Note: the PDK is modified. The flow below ran on IHP SG13G2 with a modified .lib file, in which the cells' delays, pin capacitances and power were randomly rescaled. The results are therefore not those of the original IHP SG13G2. The other PDK files (.lef, .gds, wire RC) are unchanged.

===== src/rtl/pc_flag_control.sv =====
// pc_flag_control: N/V/Z flag register, branch evaluation, PC sequencing and sticky halt around the ALU.
module pc_flag_control #(
  parameter logic [15:0] RESET_PC = 16'h0000,
  parameter logic [15:0] PC_STEP  = 16'h0002
) (
  input  logic        clk,
  input  logic        rst,
  input  logic [2:0]  alu_op,
  input  logic        alu_valid,
  input  logic [2:0]  alu_flag,
  input  logic        branch,
  input  logic        branch_reg,
  input  logic [2:0]  cond,
  input  logic [8:0]  imm9,
  input  logic [15:0] reg_target,
  input  logic        halt,
  output logic [15:0] pc,
  output logic [15:0] pc_plus2,
  output logic [2:0]  flags,
  output logic        branch_taken,
  output logic        halted
);
  typedef enum logic {RUN, HALTED} state_t;
  state_t state;
  logic n, v, z, cond_ok, wr_nv, wr_z;
  logic [7:0] cond_vec;
  logic [15:0] target, pc_next;
  assign {z, v, n} = flags;
  // indexed by cond: NE, EQ, GT, LT, GE, LE, OV, UN
  assign cond_vec = {1'b1, v, n | z, z | (~z & ~n), n, ~z & ~n, z, ~z};
  assign cond_ok = cond_vec[cond];
  assign pc_plus2 = pc + PC_STEP;
  assign branch_taken = (state == RUN) & ~halt & (branch | branch_reg) & cond_ok;
  assign target = branch_reg ? reg_target : pc_plus2 + {{6{imm9[8]}}, imm9, 1'b0};
  assign pc_next = halt ? pc : branch_taken ? target : pc_plus2;
  assign wr_nv = alu_valid & (alu_op == 3'b000 | alu_op == 3'b001);
  assign wr_z = wr_nv | (alu_valid & (alu_op == 3'b010 | alu_op == 3'b100 | alu_op == 3'b101 | alu_op == 3'b110));
  assign halted = (state == HALTED);
  always_ff @(posedge clk) begin
    if (rst) begin
      state <= RUN;
      pc <= RESET_PC;
      flags <= 3'b000;
    end else if (state == RUN) begin
      state <= halt ? HALTED : RUN;
      pc <= pc_next;
      flags <= {wr_z ? alu_flag[2] : flags[2], wr_nv ? alu_flag[1:0] : flags[1:0]};
    end
  end
endmodule


===== config.mk =====
export PLATFORM = ihp-sg13g2
export DESIGN_NAME = pc_flag_control
export DESIGN_NICKNAME = d
export VERILOG_FILES = /design/src/rtl/pc_flag_control.sv
export SDC_FILE = /design/constraint.sdc
export NUM_CORES = 1
export LEC_CHECK = 0
export ABC_AREA = 1
export ABC_CLOCK_PERIOD_IN_PS = 2300
export BUFFER_PORTS_ARGS = -buffer_cell sg13g2_buf_4
export CAP_MARGIN = 20
export CORE_MARGIN = 18
export CORE_UTILIZATION = 54
export CTS_CLUSTER_DIAMETER = 150
export DETAILED_ROUTE_END_ITERATION = 7
export HOLD_SLACK_MARGIN = 0.02
export LIB_FILES = /design/modified/sg13g2_stdcell_typ_1p20V_25C.lib
export PLACE_DENSITY = 0.83
export SLEW_MARGIN = 25
export SYNTH_ARGS = -nofsm -noshare
export SYNTH_HDL_FRONTEND = slang
export SYNTH_SLANG_ARGS = --single-unit

===== constraint.sdc =====
create_clock -name clk -period 2.3 [get_ports clk]
set_input_delay 0.575 -clock clk [delete_from_list [all_inputs] [get_ports clk]]
set_output_delay 0.575 -clock clk [all_outputs]
set_load 0.03 [all_outputs]

===== ihp-sg13g2_excerpts/config.mk =====
# Some lines of ihp-sg13g2/config.mk
# A value set with ?= is a default, which the design's own settings replace.
export DONT_USE_CELLS += \
sg13g2_lgcp_1 \
sg13g2_sighold \
sg13g2_slgcp_1 \
sg13g2_dfrbp_2
export IO_PLACER_V ?= Metal2
export IO_PLACER_H ?= Metal3
export CORE_MARGIN ?= 17.5
export PLACE_DENSITY ?= 0.65
export MIN_ROUTING_LAYER    ?= Metal2
export MAX_ROUTING_LAYER    ?= Metal5

===== ihp-sg13g2_excerpts/tech.lef =====
# Some lines of ihp-sg13g2/lef/sg13g2_tech.lef
LAYER Metal1
  TYPE ROUTING ;
  DIRECTION HORIZONTAL ;
  PITCH 0.42 ;
  WIDTH 0.16 ;
END Metal1
LAYER Metal2
  TYPE ROUTING ;
  DIRECTION VERTICAL ;
  PITCH 0.48 ;
  WIDTH 0.20 ;
END Metal2
LAYER Metal3
  TYPE ROUTING ;
  DIRECTION HORIZONTAL ;
  PITCH 0.42 ;
  WIDTH 0.20 ;
END Metal3
LAYER Metal4
  TYPE ROUTING ;
  DIRECTION VERTICAL ;
  PITCH 0.48 ;
  WIDTH 0.20 ;
END Metal4
LAYER Metal5
  TYPE ROUTING ;
  DIRECTION HORIZONTAL ;
  PITCH 0.42 ;
  WIDTH 0.20 ;
END Metal5
# Some lines of ihp-sg13g2/lef/sg13g2_stdcell.lef
SITE CoreSite
  CLASS CORE ;
  SIZE 0.48 BY 3.78 ;
END CoreSite

===== ihp-sg13g2_excerpts/setRC.tcl =====
# Some lines of ihp-sg13g2/setRC.tcl
# kohm/um and pF/um, for estimates until the routed wires are extracted.
set_layer_rc -layer Metal2 -resistance 2.53519E-03 -capacitance 1.69121E-04
set_layer_rc -layer Metal3 -resistance 1.54329E-03 -capacitance 1.82832E-04
set_layer_rc -layer Metal4 -resistance 6.31424E-04 -capacitance 1.66454E-04
set_layer_rc -layer Metal5 -resistance 6.84051E-04 -capacitance 8.57431E-05
set_wire_rc -signal -resistance 2.07259E-03 -capacitance 1.73072E-04
set_wire_rc -clock -resistance 2.48603E-03 -capacitance 1.44812E-04

===== ihp-sg13g2_excerpts/modified/cells.lib =====
/* modified .lib: these are not the original PDK's values */
/* An excerpt, not the whole library; the values are the modified ones that the flow read. It holds,
   for a selection of cell families, the type with the most total area after synthesis. Some cells
   of the worst setup path after layout are included. Delay tables are given for some arcs of that
   path, cut to the rows and columns near its slews and loads. Further tables are examples, with
   their first few index points only. Everything else is left out. */
/* /design/modified/sg13g2_stdcell_typ_1p20V_25C.lib (modified) */
library (sg13g2_stdcell_typ_1p20V_25C) {
  delay_model : table_lookup;
  capacitive_load_unit (1,pf);
  leakage_power_unit : "1pW";
  time_unit : "1ns";
  voltage_unit : "1V";
  nom_voltage : 1.2;
  power_lut_template (POWER_7x7ds1) {
    variable_1 : input_transition_time;
    variable_2 : total_output_net_capacitance;
  }
  lu_table_template (TIMING_DELAY_7x7ds1) {
    variable_1 : input_net_transition;
    variable_2 : total_output_net_capacitance;
  }
  power_lut_template (passive_POWER_7x1ds1) {
    variable_1 : input_transition_time;
  }
  cell (sg13g2_a21oi_1) {
    area : 9.072;
    cell_leakage_power : 120.201;
    pin (Y) {
      direction : "output";
      function : "!((A1*A2)+B1)";
      max_capacitance : 0.3;
      timing () {
        related_pin : "A1";
        timing_sense : negative_unate;
        timing_type : combinational;
        cell_rise (TIMING_DELAY_7x7ds1) {
          index_1 ("0.0186, 0.0966, 0.174");
          index_2 ("0.001, 0.0234, 0.039");
          values ( \
            "0.0520703, 0.19836, 0.298297", \
            "0.0806391, 0.23439, 0.334797", \
            "0.0962776, 0.264682, 0.366367" \
          );
        }
      }
    }
    pin (A1) {
      direction : "input";
      capacitance : 0.00280295;
    }
    pin (A2) {
      direction : "input";
      capacitance : 0.00283603;
    }
    pin (B1) {
      direction : "input";
      capacitance : 0.00267681;
    }
  }
  cell (sg13g2_buf_4) {
    area : 14.5152;
    pin (X) {
      direction : "output";
      function : "A";
      max_capacitance : 1.2;
      timing () {
        related_pin : "A";
        timing_sense : positive_unate;
        timing_type : combinational;
        cell_rise (TIMING_DELAY_7x7ds1) {
          index_1 ("0.0186, 0.0966, 0.174");
          index_2 ("0.001, 0.0936");
          values ( \
            "0.0644851, 0.13329", \
            "0.102431, 0.172312", \
            "0.129283, 0.201414" \
          );
        }
      }
    }
    pin (A) {
      direction : "input";
      capacitance : 0.00285066;
    }
  }
  cell (sg13g2_buf_8) {
    area : 23.5872;
    cell_leakage_power : 519.518;
    pin (X) {
      direction : "output";
      function : "A";
      max_capacitance : 2.4;
    }
    pin (A) {
      direction : "input";
      capacitance : 0.00659565;
    }
  }
  cell (sg13g2_dfrbpq_1) {
    area : 48.9888;
    cell_leakage_power : 541.147;
    pin (Q) {
      direction : "output";
      function : "IQ";
      max_capacitance : 0.3;
    }
    pin (CLK) {
      direction : "input";
      capacitance : 0.00224344;
      internal_power () {
        rise_power (passive_POWER_7x1ds1) {
          index_1 ("0.0186, 0.0966");
          values ( \
            "0.0133666, 0.0128992" \
          );
        }
      }
    }
    pin (D) {
      direction : "input";
      capacitance : 0.00114989;
    }
    pin (RESET_B) {
      direction : "input";
      capacitance : 0.00412019;
    }
    ff (IQ,IQN) {
      clear : "RESET_B'";
      clocked_on : "CLK";
      next_state : "D";
    }
  }
  cell (sg13g2_dfrbpq_2) {
    area : 50.8032;
    pin (Q) {
      direction : "output";
      function : "IQ";
      max_capacitance : 0.6;
      timing () {
        related_pin : "CLK";
        timing_sense : non_unate;
        timing_type : rising_edge;
        cell_rise (TIMING_DELAY_7x7ds1) {
          index_1 ("0.0186, 0.0966");
          index_2 ("0.001, 0.0468, 0.078");
          values ( \
            "0.137333, 0.196181, 0.231899", \
            "0.168123, 0.226964, 0.262655" \
          );
        }
      }
    }
    pin (CLK) {
      direction : "input";
      capacitance : 0.00225104;
    }
    pin (D) {
      direction : "input";
      capacitance : 0.00115286;
    }
    pin (RESET_B) {
      direction : "input";
      capacitance : 0.00415588;
    }
    ff (IQ,IQN) {
      clear : "RESET_B'";
      clocked_on : "CLK";
      next_state : "D";
    }
  }
  cell (sg13g2_inv_1) {
    area : 5.4432;
    cell_leakage_power : 59.853;
    pin (Y) {
      direction : "output";
      function : "!(A)";
      max_capacitance : 0.3;
      internal_power () {
        related_pin : "A";
        rise_power (POWER_7x7ds1) {
          index_1 ("0.0186, 0.0966, 0.174");
          index_2 ("0.001, 0.0234");
          values ( \
            "0.00180686, 0.00232351", \
            "0.00180632, 0.00203591", \
            "0.00202467, 0.00196963" \
          );
        }
      }
    }
    pin (A) {
      direction : "input";
      capacitance : 0.00278143;
    }
  }
  cell (sg13g2_inv_2) {
    area : 7.2576;
    pin (Y) {
      direction : "output";
      function : "!(A)";
      max_capacitance : 0.6;
      timing () {
        related_pin : "A";
        timing_sense : negative_unate;
        timing_type : combinational;
        cell_fall (TIMING_DELAY_7x7ds1) {
          index_1 ("0.0186, 0.0966");
          index_2 ("0.001, 0.0468");
          values ( \
            "0.0171298, 0.0709502", \
            "0.0338759, 0.116077" \
          );
        }
      }
    }
    pin (A) {
      direction : "input";
      capacitance : 0.00550463;
    }
  }
  cell (sg13g2_nand2_1) {
    area : 7.2576;
    cell_leakage_power : 120.243;
    pin (Y) {
      direction : "output";
      function : "!(A*B)";
      max_capacitance : 0.3;
      internal_power () {
        related_pin : "B";
        rise_power (POWER_7x7ds1) {
          index_1 ("0.0186, 0.0966, 0.174");
          index_2 ("0.001, 0.0234, 0.039");
          values ( \
            "0.00226342, 0.00243461, 0.00240597", \
            "0.00208641, 0.00227666, 0.00228269", \
            "0.0022214, 0.0022051, 0.00224816" \
          );
        }
      }
    }
    pin (A) {
      direction : "input";
      capacitance : 0.00279935;
    }
    pin (B) {
      direction : "input";
      capacitance : 0.00288878;
    }
  }
  cell (sg13g2_nand2_2) {
    area : 10.8864;
    pin (Y) {
      direction : "output";
      function : "!(A*B)";
      max_capacitance : 0.6;
      timing () {
        related_pin : "B";
        timing_sense : negative_unate;
        timing_type : combinational;
        cell_fall (TIMING_DELAY_7x7ds1) {
          index_1 ("0.0186, 0.0966, 0.174");
          index_2 ("0.001, 0.0468, 0.078");
          values ( \
            "0.0275026, 0.109212, 0.163735", \
            "0.0470315, 0.139525, 0.194636", \
            "0.0579956, 0.165396, 0.223004" \
          );
        }
      }
    }
    pin (A) {
      direction : "input";
      capacitance : 0.00542387;
    }
    pin (B) {
      direction : "input";
      capacitance : 0.00554174;
    }
  }
  cell (sg13g2_nor2_1) {
    area : 7.2576;
    cell_leakage_power : 106.971;
    pin (Y) {
      direction : "output";
      function : "!(A+B)";
      max_capacitance : 0.3;
    }
    pin (A) {
      direction : "input";
      capacitance : 0.00228051;
    }
    pin (B) {
      direction : "input";
      capacitance : 0.00218929;
    }
  }
  cell (sg13g2_nor2_2) {
    area : 10.8864;
    pin (Y) {
      direction : "output";
      function : "!(A+B)";
      max_capacitance : 0.3;
      timing () {
        related_pin : "A";
        timing_sense : negative_unate;
        timing_type : combinational;
        cell_rise (TIMING_DELAY_7x7ds1) {
          index_1 ("0.0186, 0.0966, 0.174");
          index_2 ("0.001, 0.0234, 0.039");
          values ( \
            "0.043728, 0.117885, 0.168232", \
            "0.0696282, 0.151957, 0.203187", \
            "0.0827953, 0.17841, 0.232628" \
          );
        }
      }
    }
    pin (A) {
      direction : "input";
      capacitance : 0.00435249;
    }
    pin (B) {
      direction : "input";
      capacitance : 0.00420324;
    }
  }
  cell (sg13g2_o21ai_1) {
    area : 9.072;
    cell_leakage_power : 89.9144;
    pin (Y) {
      direction : "output";
      function : "!((A1+A2)*B1)";
      max_capacitance : 0.3;
      timing () {
        related_pin : "A1";
        timing_sense : negative_unate;
        timing_type : combinational;
        cell_rise (TIMING_DELAY_7x7ds1) {
          index_1 ("0.0186, 0.0966, 0.174");
          index_2 ("0.001, 0.0234, 0.039");
          values ( \
            "0.0715204, 0.239281, 0.354153", \
            "0.102023, 0.273954, 0.389129", \
            "0.121856, 0.303629, 0.419225" \
          );
        }
      }
    }
    pin (A1) {
      direction : "input";
      capacitance : 0.00343898;
    }
    pin (A2) {
      direction : "input";
      capacitance : 0.00340741;
    }
    pin (B1) {
      direction : "input";
      capacitance : 0.00327382;
    }
  }
  cell (sg13g2_tiehi) {
    area : 7.2576;
    cell_leakage_power : 67.9373;
    pin (L_HI) {
      direction : "output";
      function : "1";
    }
  }
  cell (sg13g2_xnor2_1) {
    area : 14.5152;
    cell_leakage_power : 247.354;
    pin (Y) {
      direction : "output";
      function : "!(A^B)";
      max_capacitance : 0.3;
      timing () {
        related_pin : "A";
        timing_sense : non_unate;
        timing_type : combinational;
        cell_rise (TIMING_DELAY_7x7ds1) {
          index_1 ("0.0186, 0.0966");
          index_2 ("0.001, 0.0234");
          values ( \
            "0.0549401, 0.188279", \
            "0.0827572, 0.220769" \
          );
        }
      }
    }
    pin (A) {
      direction : "input";
      capacitance : 0.00579044;
    }
    pin (B) {
      direction : "input";
      capacitance : 0.00524096;
    }
  }
}

(results with the modified .lib)
; ---- After elaboration in Yosys (flattened, before gate mapping)
; Index checks and enable logic that the tools add are counted.
[word_totals]
regBits = 20
inputBits = 40
output_inout_bits = 37
[classes]
add_sub_neg = 2
n_lt_le_gt_ge = 1
eq_ne = 5
mux = 6
n_bitwise = 18
n_reduce_logical = 4
[op_table]
columns = op, n
row1 = $mux 16, 2
row2 = $add 16x16->16, 1
row3 = $add 16x2->16 const B, 1
row4 = $eq 3x3->1 const B, 3
row5 = $or 1x1->1, 8
row6 = $and 1x1->1, 6
row7 = $reduce_and 2->1, 3
row8 = $lt 3x4->1 const B, 1
row9 = $not 1->1, 4
row10 = $bmux 1 s3, 1
row11 = $eq 3x1->1 const B, 1
row12 = $eq 3x2->1 const B, 1
row13 = $logic_not 3->1, 1
row14 = $mux 1, 3

; ---- Depth between registers and ports, before layout
[logic_depth]
word_depth = 7
depth_mapped = 29
ltp_nobuf = 29

; ---- Worst setup path before layout
; OpenSTA, ideal clock, no wires.
[synth_timing]
path_kind = register to output
start = reg pc[1]
end = out pc_plus2[15]
t_arrival_ps = 1409
setup_slack_ps = 316
path_stages_with_launch = 17
cell_sequence = dfrbpq_1 > nand2_2 > inv_2 > nand2_2 > nor2_2 > nand2_2 > nor2_2 > nand2_2 > nor2_2 > nand2_2 > nor2_2 > inv_2 > nor2_2 > nand2_2 > nor2b_2 > nand2_1 > xnor2_1
[synth_via]
elab_chain_cells = 1
[synth_lines]
columns = element, line
row1 = start: declaration, 17  ; output logic [15:0] pc,
row2 = start signal: assignment, 46  ; pc <= pc_next;
row3 = $add 16x2->16, 32  ; assign pc_plus2 = pc + PC_STEP;
row4 = end: declaration, 18  ; output logic [15:0] pc_plus2,
; No other way between the ends.

; ---- Worst setup path in the final report
; Ends and elaborated chain as after synthesis.

; ---- Cells and area after synthesis, for the excerpt's cell types
[synth_cells_by_type]
columns = cell, n, total_area_um2
row1 = dfrbpq_1, 20, 979.8
row2 = nand2_1, 100, 725.8
row3 = inv_1, 71, 386.5
row4 = xnor2_1, 16, 232.2
row5 = o21ai_1, 21, 190.5
row6 = a21oi_1, 16, 145.2
row7 = nand2_2, 8, 87.1
row8 = buf_8, 3, 70.8
row9 = nor2_1, 9, 65.3
row10 = nor2_2, 5, 54.4
row11 = inv_2, 5, 36.3
row12 = buf_4, 2, 29.0
row13 = tiehi, 1, 7.3
row14 = other types (12), 82, 791.0
row15 = all cells, 359, 3801.1

; ---- Cell delays on the worst setup path of the routed design
; Extracted parasitics: loads include the wires, and delays are computed at the effective capacitance, not at the whole load.
[layout_launch]
path_kind = register to output
launch_clock_arrival_ns = 0.1630
[layout_arcs]
columns = cell, pins, edges, input_wire_delay_ns, input_transition_ns, fanout, load_cap_pF, arc_delay_ns, out_arrival_ns
row1 = dfrbpq_2, CLK -> Q, rise -> rise, 0.0000, 0.0363, 3, 0.0140, 0.1609, 0.3238
row2 = nand2_2, B -> Y, rise -> fall, 0.0002, 0.0342, 4, 0.0163, 0.0593, 0.3834
row3 = inv_2, A -> Y, fall -> rise, 0.0002, 0.0498, 2, 0.0100, 0.0390, 0.4226
row4 = nand2_2, A -> Y, rise -> fall, 0.0001, 0.0319, 2, 0.0107, 0.0437, 0.4664
row5 = nor2_2, A -> Y, fall -> rise, 0.0001, 0.0382, 3, 0.0126, 0.0895, 0.5560
row6 = nand2_2, B -> Y, rise -> fall, 0.0001, 0.0783, 3, 0.0133, 0.0665, 0.6226
row7 = nor2_2, A -> Y, fall -> rise, 0.0002, 0.0452, 3, 0.0147, 0.0994, 0.7221
row8 = nand2_2, B -> Y, rise -> fall, 0.0002, 0.0862, 2, 0.0090, 0.0604, 0.7827
row9 = nor2_2, A -> Y, fall -> rise, 0.0001, 0.0361, 3, 0.0170, 0.1036, 0.8864
row10 = nand2_2, A -> Y, rise -> fall, 0.0003, 0.0963, 2, 0.0088, 0.0568, 0.9435
row11 = nor2_2, A -> Y, fall -> rise, 0.0000, 0.0412, 2, 0.0092, 0.0790, 1.0226
row12 = inv_2, A -> Y, rise -> fall, 0.0001, 0.0636, 2, 0.0102, 0.0409, 1.0635
row13 = nor2_2, A -> Y, fall -> rise, 0.0001, 0.0281, 2, 0.0121, 0.0839, 1.1475
row14 = nand2_2, A -> Y, rise -> fall, 0.0001, 0.0777, 2, 0.0085, 0.0513, 1.1990
row15 = nor2b_2, A -> Y, fall -> rise, 0.0001, 0.0379, 2, 0.0173, 0.0950, 1.2940
row16 = nand2_2, A -> Y, rise -> fall, 0.0001, 0.0978, 1, 0.0140, 0.0682, 1.3624
row17 = xnor2_1, A -> Y, fall -> rise, 0.0003, 0.0522, 3, 0.0105, 0.1244, 1.4871
row18 = buf_4, A -> X, rise -> rise, 0.0001, 0.1167, 1, 0.0322, 0.1329, 1.6201
[layout_path_end]
t_arrival_ns = 1.6206
required_ns = 1.7250
setup_slack_ns = 0.1044

(results with the modified .lib)
==> flow_metrics.py <==
metrics = {
    "route": {
        "dr.pass1.iters": 4,
        "via_count": 2462,
        "first_iter_violations": 119,
        "vias_per_cell": 5.183,
        "wl_per_cell_um": 18.93,
        "drc": 0,
        "postRouteAntennaNets": 0,
        "wirelength_um": 8993,
    },
    "setup_path": {
        "cp-end-kind": "output port",
        "cpMostUsedCell": "nand2_2",
        "rrSetupSlack_ns": 0.40,
        "endpoint": "pc_plus2[15]",
        "worstRegToRegCells": 25,
        "crit_path_max_incr_delay_ns": 0.16,
        "arrival_ns": 1.62,
        "crit_slowest_cell": "dfrbpq_2",
        "crit_chain": "nand2_2 > inv_2 > nand2_2 > nor2_2 > nand2_2 > nor2_2 > nand2_2 > nor2_2 > nand2_2 > nor2_2 > inv_2 > nor2_2 > nand2_2 > nor2b_2 > nand2_2 > xnor2_1 > buf_4",
        "startpoint": "pc[1]$_SDFFE_PP0P_",
        "r2r_end": "pc[15]$_SDFFE_PP0P_",
        "worst_ep_required_time_ns": 1.73,
        "timing.rr.start": "pc[1]$_SDFFE_PP0P_",
        "critPathMaxFanout": 4,
        "setup.worst_path.start_class": "flop",
        "worst-setup-path-type": "flop to output port",
    },
    "clock_network": {
        "clk_latency_ns": 0.16,
        "cts.clk_slew.worst_paths_ns": 0.04,
        "cts_tree": "built",
        "cts_hold_buf": 0,
        "clockBufferDepth": 2,
        "cts_sinks": 20,
        "ctsRootBufferMaster": "buf_4",
        "numCtsBuffers": 5,
        "htreeDepth": 2,
    },
    "yosys": {
        "yosysSeqAreaShare": 0.2578,
        "syn_area_per_cell_um2": 10.59,
        "ys.flop_type": "dfrbpq_1",
        "synth_seq_cells": 20,
        "synth.cell_area_mm2": 0.003801,
        "syn_inst": 359,
        "yosysWarnings": 1,
        "synth.distinct_cells": 25,
    },
    "floorplan": {
        "die_area_mm2": 0.01438,
        "std_cell_rows": 21,
        "coreArea_mm2": 0.006630,
        "start_util": 0.5733,
        "taps": 0,
        "fp.dieH_um": 119.9,
        "io_pins": 77,
        "die_x_um": 119.9,
    },
    "timing": {
        "fin_crit_sh": 0.9546,
        "slew-limit-headroom": 0.8946,
        "drv_fanout": 0,
        "tns_ns": 0,
        "max_freq_mhz": 455.5,
        "worst_pin_slew_ns": 0.2643,
        "period_minus_slack_ns": 2.196,
        "setup_viol": 0,
        "maxSlewViolCount": 0,
        "finClkSkew_ns": 0.003924,
        "hold_violations": 0,
    },
    "status": {
        "outcome": "complete, no violations",
    },
    "grt": {
        "grt_pass1_wl_um": 14120,
        "antenna_found_initial": 0,
        "grt_start_max_net_pins": 9,
        "track_usage": 0.08556,
        "grt-ovfl-total": 0,
        "grt_pass1_vias": 2412,
    },
    "place": {
        "place.port_buffers": 76,
        "place_area_mm2": 0.004971,
        "gp_congestion": 0.5447,
        "dp_hpwl_um": 7363,
        "dpl.cell_count": 453,
    },
    "finish": {
        "syn_to_final_growth_pct": 36.13,
        "instances_no_fill": 475,
        "ff_latch_area_um2": 983.4,
        "fill_cells": 333,
        "num_antenna_cells": 0,
        "final_area_mm2": 0.005175,
        "drive_above_1_share": 0.2168,
        "fin_nets": 517,
        "final_cell_mix": "99 x nand2_1, 81 x buf_4, 71 x inv_1",
        "multi_input_area_mm2": 0.002237,
        "final_common_cell": "nand2_1",
    },
    "power_and_ir_drop": {
        "p_per_area_mw_per_mm2": 209.5,
        "ir_drop_mv": 3.169,
        "p_leak_nw": 133.4,
    },
    "worst_hold_path": {
        "hp-class": "flop to flop",
        "worstHoldPathCells": 2,
    },
    "job": {
        "max_cap_viol_count": 0,
    },
}
-- kinds of logic (layout without fill, tap and decap cells) --
kind of cell | Yosys count | in the layout | synth area share
and+or+nand+nor | 185 | 185 | 0.4010
DFF | 20 | 20 | 0.2578
other | 1 | 20 | 0.001909
xor gates and xnor gates | 17 | 17 | 0.06492
buffers and inverters | 89 | 186 | 0.1527
AOI/OAI and AO/OA | 47 | 47 | 0.1217
-- cells in the mapped netlist, drive strengths merged (3+ instances only) --
master	number	area, um2
buf	13	157.9
nor2b	6	58.06
a21o	8	101.6
nand2b	12	108.9
nand3b	3	38.10
inv	76	422.8
nand3	38	344.7
nor2	14	119.8
a21oi	16	145.2
o21ai	21	190.5
nand2	108	812.9
xnor2	16	232.2
nand4	3	32.66
dfrbpq	20	979.8
-- critical path, delay by kind of cell (launching register included) --
kind          cells  cell delay [ns]
simple gates     13             0.95
flops             1             0.16
buf+inv           3             0.21
xor+xnor          1             0.12
-- metal layers --
metal	vias up	routed length, um	part of all wire	GRT usage
Metal5	-	0	0	0
Metal4	0	328	0.036	0
Metal3	54	3887	0.43	0.1402
Metal2	1087	4776	0.53	0.2101
Metal1	1321	-	-	-
-- how the worst min path moves through the flow --
stage                       startpoint                  to  slack (ns)
floorplan           pc[0]$_SDFFE_PP0P_  pc[0]$_SDFFE_PP0P_        0.31
global placement    pc[0]$_SDFFE_PP0P_  pc[0]$_SDFFE_PP0P_        0.25
detailed placement  pc[0]$_SDFFE_PP0P_  pc[0]$_SDFFE_PP0P_        0.27
CTS                 pc[0]$_SDFFE_PP0P_  pc[0]$_SDFFE_PP0P_        0.28
global route        pc[2]$_SDFFE_PP0P_  pc[2]$_SDFFE_PP0P_        0.30
finish              pc[2]$_SDFFE_PP0P_  pc[2]$_SDFFE_PP0P_        0.28
-- where the power goes --
group	internal, W	total [W]	switching [W]
logic	0.000142	0.000328	0.000186
registers	0.000605	0.000618	0.0000129
clock network	0.0000663	0.000138	0.0000715
-- layout make-up --
class                   count  area share
inverters                  76     0.08170
multi-input cells         249      0.4323
tie cells                  20     0.02805
flip-flops and latches     20      0.1900
clock buffers               5     0.01403
repair buffers            105      0.2539
-- flip-flops by register name, summed over array words and instances (netlist names) --
signal and count:
flags 3, pc 16, halted 1
-- through the flow --
step / hold slack (ns) / util / worst slack [ns] / total power (W)
floorplan: 0.3115 / - / 0.3160 / 0.0008318
global placement: 0.2539 / 0.7499 / 0.2376 / 0.0009366
detailed placement: 0.2680 / 0.7499 / 0.1617 / 0.0009432
CTS: 0.2759 / 0.7608 / 0.01134 / 0.001082
global route: 0.2955 / 0.7805 / -0.01780 / 0.001139
finish: 0.2753 / 0.7805 / 0.1044 / 0.001084
-- timing repair --
action | in CTS | in global routing
setup endpoints to repair | 0 | 3
gates resized for setup | 0 | 3
setup buffers | 0 | 17
endpoints found under the hold margin | 0 | 0
Note: power is estimated with default switching activity, not from simulation.
